<file path="src/rtl/com_mem_mailbox_reader.sv">
// Polls a mailbox descriptor in shared memory, streams its payload words out,
// then clears the descriptor's valid flag byte to hand the mailbox back.
module com_mem_mailbox_reader #(
  parameter int unsigned DESC_ADDR = 0,
  parameter int unsigned POLL_GAP  = 16
) (
  input  logic        clk,
  input  logic        reset,
  input  logic        enable,
  output logic [9:0]  address,
  output logic        chipselect,
  output logic        write,
  output logic [31:0] writedata,
  output logic [3:0]  byteenable,
  input  logic [31:0] readdata,
  output logic [31:0] st_data,
  output logic        st_valid,
  output logic        st_sop,
  output logic        st_eop,
  input  logic        st_ready,
  output logic        busy,
  output logic [15:0] frames_done
);

  localparam logic [9:0]  DescAddr = 10'(DESC_ADDR);
  localparam logic [15:0] GapLast  = 16'(POLL_GAP - 1);

  typedef enum logic [2:0] {
    StIdle, StPoll, StCheck, StRead, StFetch, StSend, StClear, StGap
  } state_e;

  state_e      state_q, state_d;
  logic [9:0]  idx_q, idx_d;
  logic [9:0]  len_q, len_d;
  logic [15:0] gap_q, gap_d;
  logic [15:0] frames_q, frames_d;
  logic [31:0] data_q, data_d;
  logic        sop_q, sop_d;
  logic        eop_q, eop_d;

  always_ff @(posedge clk or posedge reset) begin
    if (reset) begin
      state_q  <= StIdle;
      idx_q    <= '0;
      len_q    <= '0;
      gap_q    <= '0;
      frames_q <= '0;
      data_q   <= '0;
      sop_q    <= 1'b0;
      eop_q    <= 1'b0;
    end else begin
      state_q  <= state_d;
      idx_q    <= idx_d;
      len_q    <= len_d;
      gap_q    <= gap_d;
      frames_q <= frames_d;
      data_q   <= data_d;
      sop_q    <= sop_d;
      eop_q    <= eop_d;
    end
  end

  always_comb begin
    state_d    = state_q;
    idx_d      = idx_q;
    len_d      = len_q;
    gap_d      = gap_q;
    frames_d   = frames_q;
    data_d     = data_q;
    sop_d      = sop_q;
    eop_d      = eop_q;
    address    = '0;
    chipselect = 1'b0;
    write      = 1'b0;
    writedata  = '0;
    byteenable = '0;
    st_valid   = 1'b0;

    unique case (state_q)
      StIdle: begin
        if (enable) state_d = StPoll;
      end
      StPoll: begin
        chipselect = 1'b1;
        address    = DescAddr;
        state_d    = StCheck;
      end
      StCheck: begin
        len_d = readdata[9:0];
        if (!readdata[31]) begin
          state_d = StGap;
        end else if (readdata[9:0] == 10'd0) begin
          state_d = StClear;
        end else begin
          idx_d   = 10'd1;
          state_d = StRead;
        end
      end
      StRead: begin
        chipselect = 1'b1;
        address    = DescAddr + idx_q;  // wraps modulo 1024
        state_d    = StFetch;
      end
      StFetch: begin
        data_d  = readdata;
        sop_d   = (idx_q == 10'd1);
        eop_d   = (idx_q == len_q);
        state_d = StSend;
      end
      StSend: begin
        st_valid = 1'b1;
        if (st_ready) begin
          if (idx_q == len_q) begin
            state_d = StClear;
          end else begin
            idx_d   = idx_q + 10'd1;
            state_d = StRead;
          end
        end
      end
      StClear: begin
        // Zero only the top byte so LEN survives for anyone inspecting memory.
        chipselect = 1'b1;
        write      = 1'b1;
        address    = DescAddr;
        byteenable = 4'b1000;
        frames_d   = frames_q + 16'd1;
        state_d    = StGap;
      end
      StGap: begin
        if (gap_q == GapLast) begin
          gap_d   = '0;
          state_d = StIdle;
        end else begin
          gap_d = gap_q + 16'd1;
        end
      end
      default: state_d = StIdle;
    endcase
  end

  assign st_data     = data_q;
  assign st_sop      = sop_q;
  assign st_eop      = eop_q;
  assign busy        = (state_q != StIdle) && (state_q != StGap);
  assign frames_done = frames_q;

endmodule

</file>
<file path="config.mk">
export PLATFORM = ihp-sg13g2
export DESIGN_NAME = com_mem_mailbox_reader
export DESIGN_NICKNAME = d
export VERILOG_FILES = /design/src/rtl/com_mem_mailbox_reader.sv
export SDC_FILE = /design/constraint.sdc
export NUM_CORES = 1
export LEC_CHECK = 0
export ABC_AREA = 1
export BUFFER_PORTS_ARGS = -buffer_cell sg13g2_buf_2
export CORE_MARGIN = 25
export CORE_UTILIZATION = 45
export DETAILED_ROUTE_END_ITERATION = 10
export PLACE_DENSITY = 0.81
export RECOVER_POWER = 100
export SLEW_MARGIN = 20
export SYNTH_ARGS = -nofsm -noshare
export SYNTH_HDL_FRONTEND = slang
export SYNTH_SLANG_ARGS = --single-unit
export TNS_END_PERCENT = 100
</file>
<file path="constraint.sdc">
create_clock -name clk -period 2.2 [get_ports clk]
set_input_delay 0.11 -clock clk [delete_from_list [all_inputs] [get_ports clk]]
set_output_delay 0.11 -clock clk [all_outputs]
set_load 0.02 [all_outputs]
</file>
==> out/metrics.yaml <==
status:
  status: "finished with violations"
  violations: "max-fanout violations"
floorplanning:
  taps: 0
  coreArea_sq_um: 16110
  die_area_sq_um: 32380
  ioPinCount: 136
  die-height_um: 179.9
  num_rows: 33
  start_util: 0.4718
  die_w_um: 179.9
pwr:
  p_leak_nw: 476.6
  switchingPower_mw: 1.448
  switching_share: 0.2658
  peakVddDrop_mv: 5.834
  pwr-share-seq: 0.570
  p_int_mw: 3.998
  comb_power_share: 0.255
  powerDensity_nw_per_um2: 578.7
  clkPwrFrac: 0.175
sta:
  drv_fanout: 1
  worst_clock_skew_ns: 0.002819
  period_share: 0.7790
  final.min_clock_period_ns: 1.714
  hold_violations: 0
  setup_viol: 0
  rsz0062_at_grt: "no"
  slew_headroom: 0.8595
  worst_slew_pin_slew_ns: 0.3523
  slew_violations: 0
  tns_ns: 0
  max_clock_freq_ghz: 0.5835
  fin_ws_ns: 0.4863
clock_network:
  cts_hold_buf: 33
  h-tree-depth: 4
  cts_tree: "built"
  clk_latency_ns: 0.33
  clock_path_buffers: 2
  numClockSinks: 89
  cts_resized: 0
  cts_buffers: 17
  clock_tree.root_cell: "buf_4"
  post-cts-setup-buffer-count: 0
  clk_pin_slew_ns: 0.03
synthesis:
  seq_area_frac_synth: 0.5738
  netlist_instances: 438
  synthesis.area_sq_um: 7599
  synth-seq-cells: 89
  synth_area_per_cell_sq_um: 17.35
  yosysUniqueCellTypes: 26
  yosysWarnings: 1
layout:
  layout_common_cells: "buf_1 (92), dfrbpq_1 (89), nor2_1 (55)"
  diodes: 0
  layout_commonest_cell: "buf_1"
  nets: 640
  stdcell_count: 609
  area_delta_synth_final_pct: 23.85
  drive_above_1_share: 0.09688
global_route:
  grt_max_degree: 17
  antenna_found_initial: 0
  grtUsagemetal4: 0
  use_metal3: 0.1121
  grt_overflow: 0
  grt_pass1_wl_um: 23840
  track_usage: 0.06639
  grt_use_metal2: 0.1584
  grt_pass1_vias: 3535
  grt.busiest_layer: "Metal2"
placed_design:
  dp_hpwl_um: 12620
  dp_slack_ns: 0.6430
  dp_cells: 552
  place_congestion: 0.5351
  portBuffers: 100
worst_setup_path:
  worst_ep_required_time_ns: 2.09
  worstPathArrival_ns: 1.60
  critPathLaunchType: "flop"
  crit_path_end_kind: "output pin"
  cp_max_fo: 8
  critPathKind: "reg2out"
detailed_routing:
  route.detailed.wl_per_inst_um: 25.83
  viasPerCell: 5.461
  drc: 0
  wl_um: 15730
  antenna_left: 0
  firstDrtPassIters: 4
  vias: 3326
  drt_iter0_markers: 140
min_path:
  hold_class: "in2async"
run:
  maxCapViolCount: 0
## metal layers
layer | wire length, um | vias up
Metal5 | 4 | -
Metal4 | 384 | 2
Metal3 | 7370 | 63
Metal2 | 7973 | 1515
Metal1 | - | 1746
## path summary, 6_finish.rpt
path                            cells after the start              to       start  slack, ns
worst max-delay path                                6      chipselect  state_q[0]       0.49
worst min-delay path                                2      st_data[3]       reset       0.11
worst max register to register                      7  frames_done[3]  state_q[0]       0.60
worst min register to register                      1        gap_q[3]    gap_q[3]       0.29
max in group asynchronous                           5        idx_q[8]       reset       1.49
min in group clk                                    6      state_q[1]    st_ready       0.14
## state kept, by name, summed over array words and instances (netlist names)
register and count:
st_data 32, frames_done 16, gap_q 16, idx_q 10, len_q 10, state_q 3
st_eop 1, st_sop 1
## synth_stat cells
master    number  area, sq um
dfrbpq_1      89         4360
nor2_1        51        370.1
inv_1         45        244.9
a21oi_1       43        390.1
buf_1         42        304.8
nand2_1       35        254.0
xnor2_1       24        348.4
mux2_1        22        399.2
xor2_1        12        174.2
nand3_1       10        90.72
nor3_1         9        81.65
nor4_1         9        97.98
o21ai_1        9        81.65
nor2_2         6        65.32
nor2b_1        6        54.43
buf_2          5        45.36
nand2_2        5        54.43
nand4_1        4        43.55
nor2b_2        3        38.10
nand2b_1       2        18.14
nor3_2         2        32.66
a21o_1         1        12.70
and2_1         1        9.072
inv_2          1        7.258
nand3b_1       1        12.70
tielo          1        7.258
## stage by stage
| step | instance area [sq um] | power, mW | hold WS [ns] | utilization |
|---|---|---|---|---|
| final | 9411 | 5.447 | 0.1098 | 0.5843 |
| after global routing | 9411 | 5.718 | 0.09683 | 0.5843 |
| after CTS | 9567 | 5.568 | 0.1054 | 0.5940 |
| after detailed placement | 8598 | 4.568 | 0.2817 | 0.5339 |
| after global placement | 8598 | 4.512 | 0.2719 | 0.5339 |
| after floorplan | 7845 | 4.034 | 0.2220 | - |
## kinds of logic after synthesis
logic type / Yosys count / share of synthesized area
AOI/OAI and AO/OA: 53 / 0.06375
xor gates and xnor gates: 36 / 0.06877
other: 1 / 0.0009551
muxes: 22 / 0.05253
DFF: 89 / 0.5738
buffers and inverters: 93 / 0.07927
and+or+nand+nor: 144 / 0.1609
## cell type report
| type | count | area [sq um] |
|---|---|---|
| tie | 35 | 254.0 |
| clock buffer | 17 | 391.9 |
| inverter | 46 | 250.4 |
| multi-input combinational | 255 | 2593 |
| fill | 847 | 6695 |
| sequential | 89 | 4360 |
| clock inverter | 7 | 38.10 |
| timing repair buffer | 160 | 1524 |
## power by group through the flow
stage	logic [mW]	registers (mW)	clock network (mW)
global route	1.54	3.15	1.03
CTS	1.49	3.11	0.974
detailed placement	1.44	3.13	0
finish	1.39	3.10	0.954
global placement	1.40	3.11	0
floorplan	0.765	3.27	0
## worst max-delay path, stage by stage (launching register included)
cell,delay (ns)
dfrbpq_1,0.21
inv_1,0.10
nand2_1,0.12
nor2_1,0.31
inv_1,0.27
o21ai_1,0.10
buf_1,0.16
Power figures use the tool's default switching activity.
